$ cat config.mk
export PLATFORM = asap7
export DESIGN_NAME = appmult_mac7u
export DESIGN_NICKNAME = d
export VERILOG_FILES = /design/src/rtl/appmult_mac7u.sv
export SDC_FILE = /design/constraint.sdc
export NUM_CORES = 1
export LEC_CHECK = 0
export ABC_CLOCK_PERIOD_IN_PS = 829
export BUFFER_PORTS_ARGS = -buffer_cell BUFx2_ASAP7_75t_R
export CORE_MARGIN = 1.2
export CORE_UTILIZATION = 55
export CORNER = TC
export CTS_BUF_LIST = BUFx2_ASAP7_75t_R BUFx4_ASAP7_75t_R BUFx8_ASAP7_75t_R
export CTS_CLUSTER_DIAMETER = 40
export DETAILED_ROUTE_END_ITERATION = 6
export GPL_TIMING_DRIVEN = 0
export PLACE_DENSITY = 0.77
export SYNTH_ARGS = -nofsm -noshare
export SYNTH_HDL_FRONTEND = slang
export SYNTH_SLANG_ARGS = --single-unit
$ cat constraint.sdc
# times in ps, capacitances in fF
create_clock -name clk -period 829 [get_ports clk]
set_input_delay 124.35 -clock clk [delete_from_list [all_inputs] [get_ports clk]]
set_output_delay 124.35 -clock clk [all_outputs]
set_load 5 [all_outputs]
$ cat src/rtl/appmult_mac7u.sv
// Pipelined 7x7 unsigned multiply-accumulate with a burst result handshake.
// Optional accumulator clamping is enabled by defining APPMULT_MAC_SAT_EN.

module Mult_7_7 (
  input  logic [6:0]  IN1,
  input  logic [6:0]  IN2,
  output logic [13:0] Out
);
  assign Out = {7'b0, IN1} * {7'b0, IN2};
endmodule

module appmult_mac7u #(
  parameter int ACC_W = 20,
  parameter int CNT_W = 8
) (
  input  logic             clk,
  input  logic             rst_n,
  input  logic             in_valid,
  output logic             in_ready,
  input  logic [6:0]       in_a,
  input  logic [6:0]       in_b,
  input  logic             in_last,
  output logic             out_valid,
  input  logic             out_ready,
  output logic [ACC_W-1:0] out_acc,
  output logic [CNT_W-1:0] out_count,
  output logic             out_sat,
  output logic             o_dbg_state
);

  // Handshakes: a transfer happens on a rising edge where valid && ready are
  // both high; valid never waits on ready, and once raised it holds its data
  // until the transfer completes.

  typedef enum logic {ST_ACCUM = 1'b0, ST_DONE = 1'b1} state_t;

  state_t           r_state;
  state_t           w_state_nxt;
  logic             r_p_valid;
  logic [13:0]      r_p_prod;
  logic             r_p_last;
  logic [ACC_W-1:0] r_acc;
  logic [CNT_W-1:0] r_count;
  logic [13:0]      w_prod;
  logic             w_accept;
  logic             w_p_fire;
  logic             w_out_fire;
  logic [ACC_W:0]   w_sum;

  Mult_7_7 u_mult (
    .IN1 (in_a),
    .IN2 (in_b),
    .Out (w_prod)
  );

  assign w_p_fire   = r_p_valid && (r_state == ST_ACCUM);
  assign w_accept   = in_valid && in_ready;
  assign w_out_fire = out_valid && out_ready;
  assign w_sum      = {1'b0, r_acc} + (ACC_W + 1)'(r_p_prod);

  // State register
  always_ff @(posedge clk or negedge rst_n) begin
    if (!rst_n) r_state <= ST_ACCUM;
    else        r_state <= w_state_nxt;
  end

  // Next-state logic
  always_comb begin
    w_state_nxt = r_state;
    case (r_state)
      ST_ACCUM: if (w_p_fire && r_p_last) w_state_nxt = ST_DONE;
      ST_DONE:  if (out_ready)            w_state_nxt = ST_ACCUM;
      default:                            w_state_nxt = ST_ACCUM;
    endcase
  end

  // Output logic; in_ready depends only on registers, so P freezes in DONE
  always_comb begin
    out_valid   = (r_state == ST_DONE);
    in_ready    = !r_p_valid || w_p_fire;
    o_dbg_state = r_state;
  end

  // Product stage P
  always_ff @(posedge clk or negedge rst_n) begin
    if (!rst_n) begin
      r_p_valid <= 1'b0;
      r_p_prod  <= '0;
      r_p_last  <= 1'b0;
    end else if (w_accept) begin
      r_p_valid <= 1'b1;
      r_p_prod  <= w_prod;
      r_p_last  <= in_last;
    end else if (w_p_fire) begin
      r_p_valid <= 1'b0;
    end
  end

  always_ff @(posedge clk or negedge rst_n) begin
    if (!rst_n) begin
      r_count <= '0;
    end else if (w_out_fire) begin
      r_count <= '0;
    end else if (w_p_fire && (r_count != {CNT_W{1'b1}})) begin
      r_count <= r_count + CNT_W'(1);
    end
  end

`ifdef APPMULT_MAC_SAT_EN
  logic r_sat;

  // Carry out of the widened sum means the true total no longer fits
  always_ff @(posedge clk or negedge rst_n) begin
    if (!rst_n) begin
      r_acc <= '0;
      r_sat <= 1'b0;
    end else if (w_out_fire) begin
      r_acc <= '0;
      r_sat <= 1'b0;
    end else if (w_p_fire) begin
      if (w_sum[ACC_W]) begin
        r_acc <= {ACC_W{1'b1}};
        r_sat <= 1'b1;
      end else begin
        r_acc <= w_sum[ACC_W-1:0];
      end
    end
  end

  assign out_sat = r_sat;
`else
  logic w_unused_carry;
  assign w_unused_carry = w_sum[ACC_W];

  always_ff @(posedge clk or negedge rst_n) begin
    if (!rst_n) begin
      r_acc <= '0;
    end else if (w_out_fire) begin
      r_acc <= '0;
    end else if (w_p_fire) begin
      r_acc <= w_sum[ACC_W-1:0];
    end
  end

  assign out_sat = 1'b0 & w_unused_carry;
`endif

  assign out_acc   = r_acc;
  assign out_count = r_count;

endmodule

-- After elaboration in Yosys (flattened, before gate mapping)
Cells that the tools add are included.
- output and inout port bits: 32
- register bits: 45
- bitwise logic cells: 1
- equal/unequal tests: 1
- add/sub/neg operators: 2
- reduce and logical (&&, ||, !) cells: 10
- $mul: 1
- multiplexer cells: 9
- operator list (cell ; count):
    $mux W20 ; 2
    $add A20 B14 Y20 ; 1
    $mux W8 ; 2
    $mul A7 B7 Y14 ; 1
    $add A8 B1 Y8 const B ; 1
    $ne A8 B8 Y1 const B ; 1
    $reduce_bool A2 Y1 ; 3
    $logic_and A1 B1 Y1 ; 5
    $mux W1 ; 4
    $pmux W1 S2 ; 1
    $logic_not A1 Y1 ; 1
    $logic_or A1 B1 Y1 ; 1
    $not A1 Y1 ; 1

-- Depth between registers and ports, before layout
Gate-level depths: netlist of run 1.
- word-level depth: 5
- mapped depth: 18

-- Hierarchy
A second synthesis of run 1 with hierarchy kept.
- cells, all modules: 574
- area, all modules: 71.938 um^2
- by module, submodules not included (module ; cells an instance ; times used ; area an instance (um^2) ; seq. area each (um^2)):
    appmult_mac7u ; 336 ; 1 ; 45.825 ; 17.059
    Mult_7_7 ; 238 ; 1 ; 26.113 ; 0.000

-- Worst setup path before layout of run 1
Ideal clock, no wire load.
- path type: input to register
- from: input in_b[6]
- to: register r_p_prod[12]
- stages: 18
- setup slack: 82.6 ps
- data required time: 809.9 ps
- setup time: 19.1 ps
- path buffers: 1
- data arrival time: 727.3 ps
- cell sequence: BUFx2 > AND2x2 > XNOR2x2 > XNOR2x2 > FAx1 > INVx1 > FAx1 > INVx1 > FAx1 > XNOR2x2 > AO21x1 > OR2x2 > OA21x2 > OA21x2 > MAJx2 > MAJx2 > XNOR2x2 > AO21x1
- cells in the longest elaborated chain, start to end: 1
- ends and longest elaborated chain (element ; RTL line ; source):
    from (decl) ; 21 ; input logic [6:0] in_b,
    $mul A7 B7 Y14 ; 9 ; assign Out = {7'b0, IN1} * {7'b0, IN2};
    to (signal assigned) ; 92 ; r_p_prod <= w_prod;
    to (decl) ; 40 ; logic [13:0] r_p_prod;
Every way passes these cells.
A chain may end at the register's enable or synchronous reset.

-- Worst setup path in the final report of run 1
- from: input in_a[0]
- to: register r_p_prod[12]
- cells in the longest elaborated chain, start to end: 1
- ends and longest elaborated chain (element ; RTL line ; source):
    from (decl) ; 20 ; input logic [6:0] in_a,
    $mul A7 B7 Y14 ; 9 ;
Every way passes these cells.

==> results of run 1 <==
==> worst max-delay path, cell delays in order <==
cell	delay, ps
BUFx2	27
AND2x2	30
XNOR2x2	36
XNOR2x2	31
FAx1	37
INVx1	19
FAx1	64
INVx1	20
FAx1	117
XNOR2x2	53
AO21x1	22
OR2x2	25
OA21x2	24
OA21x2	24
MAJx2	28
MAJx2	28
XNOR2x2	28
AO21x1	18
==> power by group <==
part           internal (µW)  switching, µW  total, µW
Combinational            193            200        393
Sequential              94.6           27.7        122
Clock                   10.8           20.5       31.3
Total                    298            248        547
==> path summary, 6_finish.rpt <==
path,startpoint,end,slack [ps]
setup / recovery,in_a[0],r_p_prod[12],109
hold / removal,out_acc[1],out_acc[1],57
setup reg to reg,out_acc[1],out_acc[13],274
hold reg to reg,out_acc[1],out_acc[1],57
max in group asynchronous,rst_n,r_p_prod[12],685
min in group asynchronous,rst_n,out_acc[17],96
==> logic make-up after synthesis <==
kind of cell               after synthesis
DFF                                     45
AOI/OAI and AO/OA                       97
buffers and inverters                   89
other                                    2
xor gates and xnor gates                51
adders and majority gates               50
and+or+nand+nor                        148
==> registers in the layout, summed over array words and instances, names as in the netlist <==
register	cells
out_acc	20
r_p_prod	14
out_count	8
o_dbg_state	1
r_p_last	1
r_p_valid	1
==> per-layer routing <==
| metal | GRT usage | vias up |
|---|---|---|
| M3 | 0.166 | 174 |
| M5 | 0.0212 | 0 |
| M2 | 0.180 | 2459 |
| M1 | - | 1638 |
| M7 | 0 | - |
| M6 | 0 | 0 |
| M4 | 0.0157 | 32 |
==> stage by stage <==
step	utilization	hold slack, ps
2_1_floorplan	-	55.8
3_3_place_gp	0.642	57.7
3_5_place_dp	0.642	58.0
4_1_cts	0.648	56.8
5_1_grt	0.648	59.0
6_report	0.648	57.3
==> area by class of cell <==
class                   count  area [µm²]  share of cell area
plain buffers              20        1.50              0.0213
tie cells                  46        2.01              0.0286
flip-flops and latches     45        17.1               0.242
clock buffers               6       0.539             0.00767
clock inverters             1      0.0875             0.00124
inverters                  69        3.05              0.0433
repair buffers             44        3.21              0.0456
well taps                  76        2.22              0.0315
multi-input cells         346        40.7               0.578
==> Yosys cell counts <==
cell type and number:
AND2x2 60, AND3x1 13, AND4x1 3, AO21x1 33
AO221x1 2, AO32x1 5, AOI211x1 1, AOI21x1 4
AOI221x1 1, AOI22x1 1, BUFx2 18, BUFx3 1
BUFx4 1, DFFASRHQNx1 45, FAx1 28, INVx1 67
INVx2 2, MAJx2 22, NAND2x1 22, NAND3x1 2
NOR2x1 16, NOR3x1 2, OA211x2 4, OA21x2 24
OA31x2 1, OAI21x1 16, OAI22x1 5, OR2x2 12
OR3x1 12, OR4x1 2, OR5x1 4, TIEHIx1 1
TIELOx1 1, XNOR2x2 38, XOR2x1 1, XOR2x2 12
==> results.json, run 1 <==
{
  "dieArea_um2": 170,
  "holdBufCountCts": 0,
  "ios": 51,
  "synth-simple-area-share": 0.215,
  "routed.top_layer": "M5",
  "max_cap_violations": 0,
  "dpl.hpwl_um": 885,
  "required_ps": 868,
  "syn_area_per_cell_um2": 0.129,
  "synth_cells": 482,
  "fin_skew_ps": 6.83,
  "synth_comb_area_leader": "simple AND/OR/NAND/NOR gates",
  "fin_crit_sh": 0.868,
  "num_rows": 38,
  "h-tree-depth": 2,
  "cts_tree": "done",
  "cts_resized": 0,
  "finalSetupTns_ps": 0,
  "gp_congestion": 0.555,
  "rsz0062_at_grt": "no",
  "via_per_inst": 6.59,
  "hold_viol": 0,
  "power.density_nw_per_um2": 7770,
  "worstPathArrival_ps": 758,
  "ys_seq_elements": 45,
  "insertion_delay_ps": 58,
  "timing.fmax_ghz": 1.39,
  "nFillCells": 585,
  "clock-root-buffer": "BUFx2",
  "crit_fanout": 9,
  "drtIter0Drc": 72,
  "place_ws_ps": 47.4,
  "firstDrtPassIters": 3,
  "ant_nets": 0,
  "grt_use_total": 0.0787,
  "setup_viol": 0,
  "synth-xor-area-share": 0.131,
  "drt-wirelength-per-cell_um": 1.62,
  "cts_made_buffers": 5,
  "fin_ws_ps": 109,
  "postPlaceCellArea_um2": 69.8,
  "grt_max_degree": 46,
  "ys_warn_count": 1,
  "path_class": "primary input to flip-flop",
  "worst_pin_slew_ps": 199,
  "ir_drop_mv": 4.34,
  "nets": 624,
  "synth_top_area_cell": "DFFASRHQNx1",
  "drt_wl_total_mm": 1.06,
  "m2_length_um": 395,
  "area_growth_pct": 12.8,
  "grt_pass1_wl_mm": 1.79,
  "core-area_um2": 109,
  "clock_sinks": 45,
  "synthesis.area_um2": 62.4,
  "critPathCaptureType": "flip-flop",
  "hold_path_class": "flip-flop to flip-flop",
  "routed-wl-m3_um": 553,
  "final_cell_mix": "INVx1 (67), BUFx2 (67), AND2x2 (60), DFFASRHQNx1 (45), TIEHIx1 (45)",
  "yosys.area.top_type_share": 0.273,
  "die_w_um": 13.1,
  "initial_utilization": 0.575,
  "layout_min_cycle_time_ps": 720,
  "leakagePower_uw": 0.0479,
  "final_area_um2": 70.4,
  "synth_area_leaders": "DFFASRHQNx1 (27%), XNOR2x2 (9.8%), FAx1 (9.2%)",
  "antenna_cells": 0,
  "synth_compound_area_frac": 0.168,
  "post-place-cells": 646,
  "clock_path_buffers": 2,
  "synthAdderAreaFrac": 0.138,
  "worstHoldPathCells": 1,
  "yosysUniqueCellTypes": 36,
  "postCtsSetupRepairBufs": 0,
  "drive_gt1_frac": 0.426,
  "status": "finished, final reports clean",
  "grt-ovfl-total": 0,
  "io_buffers": 44,
  "cp-start-kind": "primary input",
  "die_y_um": 13.1,
  "clkTransAtPathRegs_ps": 44,
  "remaining_drc_errors": 0,
  "ys_seq_area_frac": 0.273,
  "vias": 4303,
  "wl_m4_um": 81,
  "slew_violations": 0,
  "first_global_vias": 4003,
  "instances_no_fill": 653,
  "rr_worst_depth": 17,
  "p_total_uw": 547,
  "relSlewSlack": 0.377
}
No activity file was read; power rests on OpenSTA's default activity.
==> run 2: changes to the inputs <==
ABC_AREA = 1   (was default)
ABC_CLOCK_PERIOD_IN_PS = 640   (was 829)
PLACE_DENSITY = 0.8   (was 0.77)
clock period = 640 ps   (was 829 ps; I/O delays follow)
==> results.json, run 2 <==
{
  "fin_skew_ps": 3.49,
  "holdBufCountCts": 0,
  "cp_slowest_cell": "FAx1",
  "layout_min_cycle_time_ps": 565,
  "nets": 665,
  "top_usage_layer": "M3",
  "crit_family": "adder cells",
  "grt.m3_usage": 0.173,
  "grt-ovfl-total": 0,
  "remaining_drc_errors": 0,
  "dpl.hpwl_um": 931,
  "grtUsagem4": 0.0128,
  "ys_seq_elements": 45,
  "hold_viol": 0,
  "insertion_delay_ps": 56,
  "vias": 4262,
  "synth_cells": 520,
  "setup_viol": 0,
  "ios": 51,
  "slew_violations": 0,
  "area_growth_pct": 13.6,
  "switchingPower_uw": 324,
  "leakagePower_uw": 0.0494,
  "hold_path_class": "flip-flop to flip-flop",
  "synth_area_leaders": "DFFASRHQNx1 (27%), XOR2x2 (9.0%), FAx1 (8.9%)",
  "ys_seq_area_frac": 0.266,
  "power_frac_seq": 0.239,
  "grt_pass1_wl_mm": 1.89,
  "crit_fanout": 7,
  "antenna_cells": 0,
  "clkTransAtPathRegs_ps": 23,
  "cp-startpoint": "in_a[0]",
  "path_class": "primary input to flip-flop",
  "yosys.area.top_type_share": 0.266,
  "drt_wl_total_mm": 1.06,
  "layout_commonest_cell": "INVx1",
  "largest_reg_flops": 20,
  "final_cell_mix": "INVx1 (95), AND2x2 (59), BUFx2 (56), NOR2x1 (50)",
  "clock_sinks": 45,
  "rr_startpoint": "r_p_prod[0]",
  "gp_congestion": 0.568,
  "num_rows": 39,
  "finalSetupTns_ps": 0,
  "switching_share": 0.476,
  "slowest_delay_ps": 64,
  "syn_area_per_cell_um2": 0.124,
  "synth.most_common_cell": "INVx1",
  "crit_buf_inv": 3,
  "firstDrtPassIters": 6,
  "h-tree-depth": 2,
  "cts_tree": "done",
  "grt_max_degree": 46,
  "clock-root-buffer": "BUFx4",
  "rsz0062_at_grt": "no",
  "io_buffers": 45,
  "ir_drop_mv": 4.47,
  "initial_utilization": 0.568,
  "synth_top_area_cell": "DFFASRHQNx1",
  "clock_path_buffers": 2,
  "async_flop_share": 1.00,
  "p_int_uw": 356,
  "nFillCells": 612,
  "ys_warn_count": 1,
  "first_global_vias": 4359,
  "yosysUniqueCellTypes": 35,
  "drive_gt1_frac": 0.328,
  "ant_nets": 0,
  "p_total_uw": 680,
  "combPwrFrac": 0.697,
  "fin_crit_sh": 0.882,
  "cp-start-kind": "primary input",
  "dieArea_um2": 174,
  "worstPathCellList": "BUFx2, AND2x2, XOR2x2, XOR2x2, FAx1, INVx1, FAx1, INVx1, FAx1, XOR2x2, AOI21x1, OR3x1, AND3x1, NAND2x1, AOI21x1, XOR2x1, OAI21x1",
  "worst_pin_slew_ps": 197,
  "worstPathArrival_ps": 601,
  "final-seq-area_um2": 17.1,
  "cts_made_buffers": 5,
  "via_per_inst": 6.11,
  "status": "finished, final reports clean",
  "min_from": "out_acc[1]",
  "core-area_um2": 113,
  "drtIter0Drc": 48,
  "synth_flop_cell": "DFFASRHQNx1",
  "power.density_nw_per_um2": 9310,
  "timing.fmax_ghz": 1.77,
  "drt-wirelength-per-cell_um": 1.52,
  "die_y_um": 13.2,
  "relSlewSlack": 0.384,
  "max_cap_violations": 0,
  "required_ps": 677,
  "synthesis.area_um2": 64.2,
  "critPathCaptureType": "flip-flop",
  "multi_input_area_um2": 41.9,
  "die_w_um": 13.2,
  "use_m2": 0.172,
  "clkPwrFrac": 0.064,
  "synthTopCellsByCount": "INVx1 (95), AND2x2 (62), NOR2x1 (50)",
  "grt_use_total": 0.0777
}
-- run 2: cell families (layout without fill, tap and decap cells) --
group           count (synthesis)  after routing  share of synthesized area
fa+ha+maj                      28             28                     0.0890
compound gates                 98             98                      0.165
xor+xnor                       48             48                      0.121
other cells                     2             46                    0.00136
simple gates                  188            188                      0.275
buf+inv                       111            166                     0.0828
flops                          45             45                      0.266
-- run 2: final cells by class --
cell class,count,share of cell area
multi-input cells,362,0.575
clock buffers,8,0.00999
flip-flops and latches,45,0.234
tie cells,46,0.0276
well taps,78,0.0312
inverters,100,0.0613
repair buffers,47,0.0473
plain buffers,11,0.0144
-- run 2: layer usage --
| layer | vias to the layer above | wire length, µm |
|---|---|---|
| M5 | 0 | 18 |
| M2 | 2352 | 391 |
| M7 | - | 0 |
| M1 | 1702 | - |
| M3 | 185 | 576 |
| M6 | 0 | 0 |
| M4 | 23 | 73 |
-- run 2: worst paths after layout --
check                                    end  slack, ps  depth (start not counted)
min in group asynchronous        out_acc[16]         71                          1
worst max-delay path            r_p_prod[11]         75                         17
worst min-delay path              out_acc[1]         56                          1
max in group asynchronous         out_acc[7]        526                          1
worst min register to register    out_acc[1]         56                          1
worst max register to register   out_acc[13]        183                         13
-- run 2: power groups by stage --
| stage | clock network (µW) | registers (µW) | logic [µW] |
|---|---|---|---|
| floorplan | 0 | 160 | 414 |
| global placement | 0 | 163 | 465 |
| detailed placement | 0 | 165 | 473 |
| CTS | 44.2 | 163 | 473 |
| global route | 46.5 | 165 | 498 |
| finish | 43.6 | 162 | 474 |
-- run 2: what timing repair did --
action,CTS,global route
setup endpoints to repair,0,1
setup buffers,0,2
resized for setup,0,0
-- run 2: per-stage QoR --
step | cells | hold WS [ps] | area [µm²] | utilization | worst slack, ps
2_1_floorplan | 564 | 54.3 | 66.5 | - | -0.162
3_3_place_gp | 687 | 55.6 | 72.1 | 0.637 | -48.5
3_5_place_dp | 687 | 56.2 | 72.1 | 0.637 | -54.5
4_1_cts | 695 | 55.4 | 72.8 | 0.644 | 10.9
5_1_grt | 697 | 56.1 | 73.0 | 0.645 | 50.1
6_report | 697 | 56.0 | 73.0 | 0.645 | 75.4
==> run 3: changes to the inputs <==
ABC_CLOCK_PERIOD_IN_PS = 700   (was 640)
BUFFER_PORTS_ARGS = -buffer_cell BUFx4_ASAP7_75t_R   (was -buffer_cell BUFx2_ASAP7_75t_R)
PLACE_DENSITY = 0.76   (was 0.8)
SYNTH_HIERARCHICAL = 1   (was default)
SYNTH_MINIMUM_KEEP_SIZE = 0   (was default)
clock period = 700 ps   (was 640 ps; I/O delays follow)
==> results.json, run 3 <==
{
  "crit_family": "adder cells",
  "critPathCaptureType": "flip-flop",
  "holdBufCountCts": 0,
  "largest_reg_flops": 20,
  "cts_tree": "done",
  "worstPathCellList": "BUFx4, AND2x2, FAx1, INVx1, FAx1, INVx1, FAx1, INVx1, FAx1, NOR2x1, INVx1, AND2x2, AOI21x1, AO21x1, AND3x1, OAI21x1, NAND2x2, AND3x1, AO21x1",
  "crit_buf_inv": 5,
  "instances_no_fill": 749,
  "crit_fanout": 8,
  "io_buffers": 42,
  "worstPathArrival_ps": 703,
  "antenna_cells": 0,
  "yosysUniqueCellTypes": 37,
  "insertion_delay_ps": 58,
  "firstDrtPassIters": 3,
  "cp_slowest_cell": "FAx1",
  "drtIter0Drc": 58,
  "fin_crit_sh": 0.947,
  "ys_seq_area_frac": 0.243,
  "rsz0062_at_grt": "no",
  "grt_use_total": 0.0764,
  "leakagePower_uw": 0.0578,
  "synth_cells": 573,
  "drt_wl_total_mm": 1.13,
  "hold_viol": 0,
  "area_growth_pct": 13.4,
  "cp-start-kind": "primary input",
  "first_global_vias": 4577,
  "ys_seq_elements": 45,
  "ant_nets": 0,
  "ios": 51,
  "drive_gt1_frac": 0.325,
  "synth.most_common_cell": "INVx1",
  "clock_sinks": 45,
  "clock_path_buffers": 2,
  "fin_ws_ps": 37.0,
  "path_class": "primary input to flip-flop",
  "initial_utilization": 0.565,
  "timing.fmax_ghz": 1.51,
  "die_w_um": 13.7,
  "required_ps": 740,
  "final_area_um2": 79.8,
  "async_flop_share": 1.00,
  "core-area_um2": 124,
  "rr_worst_depth": 9,
  "grt_max_degree": 46,
  "place_ws_ps": -24.3,
  "via_per_inst": 6.14,
  "layout_commonest_cell": "INVx1",
  "post-place-cells": 741,
  "grt_pass1_wl_mm": 1.99,
  "synth_area_leaders": "DFFASRHQNx1 (24%), XOR2x2 (8.0%), AND2x2 (7.7%)",
  "yosys.area.top_type_share": 0.243,
  "slowest_delay_ps": 128,
  "synthesis.area_um2": 70.3,
  "relSlewSlack": 0.492,
  "die_y_um": 13.7,
  "crit_cells": 19,
  "synth_top_area_cell": "DFFASRHQNx1",
  "setup_viol": 0,
  "hold_path_class": "primary input to async pin",
  "status": "finished, final reports clean",
  "cts_made_buffers": 5,
  "layout_min_cycle_time_ps": 663,
  "remaining_drc_errors": 0,
  "ir_drop_mv": 5.15,
  "dpl.hpwl_um": 988,
  "drt-wirelength-per-cell_um": 1.50,
  "power.density_nw_per_um2": 8970,
  "syn_area_per_cell_um2": 0.123,
  "grt-ovfl-total": 0,
  "num_rows": 41,
  "dieArea_um2": 188,
  "slew_violations": 0,
  "postPlaceCellArea_um2": 78.9,
  "cts_resized": 0,
  "clkTransAtPathRegs_ps": 27,
  "synth_flop_cell": "DFFASRHQNx1",
  "gp_congestion": 0.511,
  "postCtsSetupRepairBufs": 0,
  "clock-root-buffer": "BUFx4",
  "fin_skew_ps": 3.91,
  "vias": 4597,
  "final_cell_mix": "INVx1 (94), AND2x2 (62), NAND2x1 (54), NOR2x1 (47), BUFx4 (47)",
  "synthTopCellsByCount": "INVx1 (94), AND2x2 (62), NAND2x1 (54)",
  "ys_warn_count": 33,
  "worst_pin_slew_ps": 163,
  "h-tree-depth": 2,
  "nets": 710,
  "max_cap_violations": 0
}
-- run 3: kinds of logic after synthesis --
family / synth area share
xor gates and xnor gates: 0.118
AOI/OAI and AO/OA: 0.209
adders and majority gates: 0.0745
DFF: 0.243
buffers and inverters: 0.0813
other: 0.00124
and+or+nand+nor: 0.274
-- run 3: routing by layer --
layer | up-vias | wire [µm] | GRT usage
M1 | 1866 | - | -
M2 | 2552 | 394 | 0.154
M3 | 153 | 643 | 0.179
M4 | 26 | 62 | 0.0166
M5 | 0 | 24 | 0.0175
M6 | 0 | 0 | 0
M7 | - | 0 | 0
-- run 3: report_power, final --
group          leakage, µW  switching, µW  internal (µW)
sequential         0.00744           39.7            107
clock              0.00101           25.4           19.0
combinational       0.0493            289            235
-- run 3: layout make-up --
type / instances / area [µm²]
timing repair buffer: 42 / 4.29
clock buffer: 6 / 0.685
inverter: 99 / 4.43
fill: 664 / 44.6
buffer: 15 / 1.28
multi-input combinational: 412 / 47.4
sequential: 45 / 17.1
tie: 46 / 2.01
tap: 82 / 2.39
clock inverter: 2 / 0.160
-- run 3: stage by stage --
step / power (µW) / setup TNS [ps] / hold WS [ps] / util
after floorplan: 605 / 0 / 65.1 / -
after global placement: 669 / -11.7 / 68.0 / 0.635
after detailed placement: 675 / -24.3 / 68.7 / 0.635
after CTS: 720 / 0 / 61.3 / 0.641
after global routing: 746 / 0 / 61.2 / 0.641
final: 715 / 0 / 60.2 / 0.641
-- run 3: worst reg2reg max path: stages (launching register included) --
cell         delay (ps)
DFFASRHQNx1          81
INVx1                29
FAx1                 43
AOI21x1              30
NAND3x1              30
AOI21x1              19
OAI21x1              21
AOI21x1              15
AND2x2               29
NOR2x2               10
-- run 3: path summary, 6_finish.rpt --
check,from,to,slack (ps)
worst min-delay path,rst_n,out_count[4],60
worst max register to register,out_acc[1],out_acc[14],376
min in group clk,out_acc[1],out_acc[1],69
worst max-delay path,in_b[1],r_p_prod[13],37
max in group asynchronous,rst_n,out_acc[10],608
worst min register to register,out_acc[1],out_acc[1],69
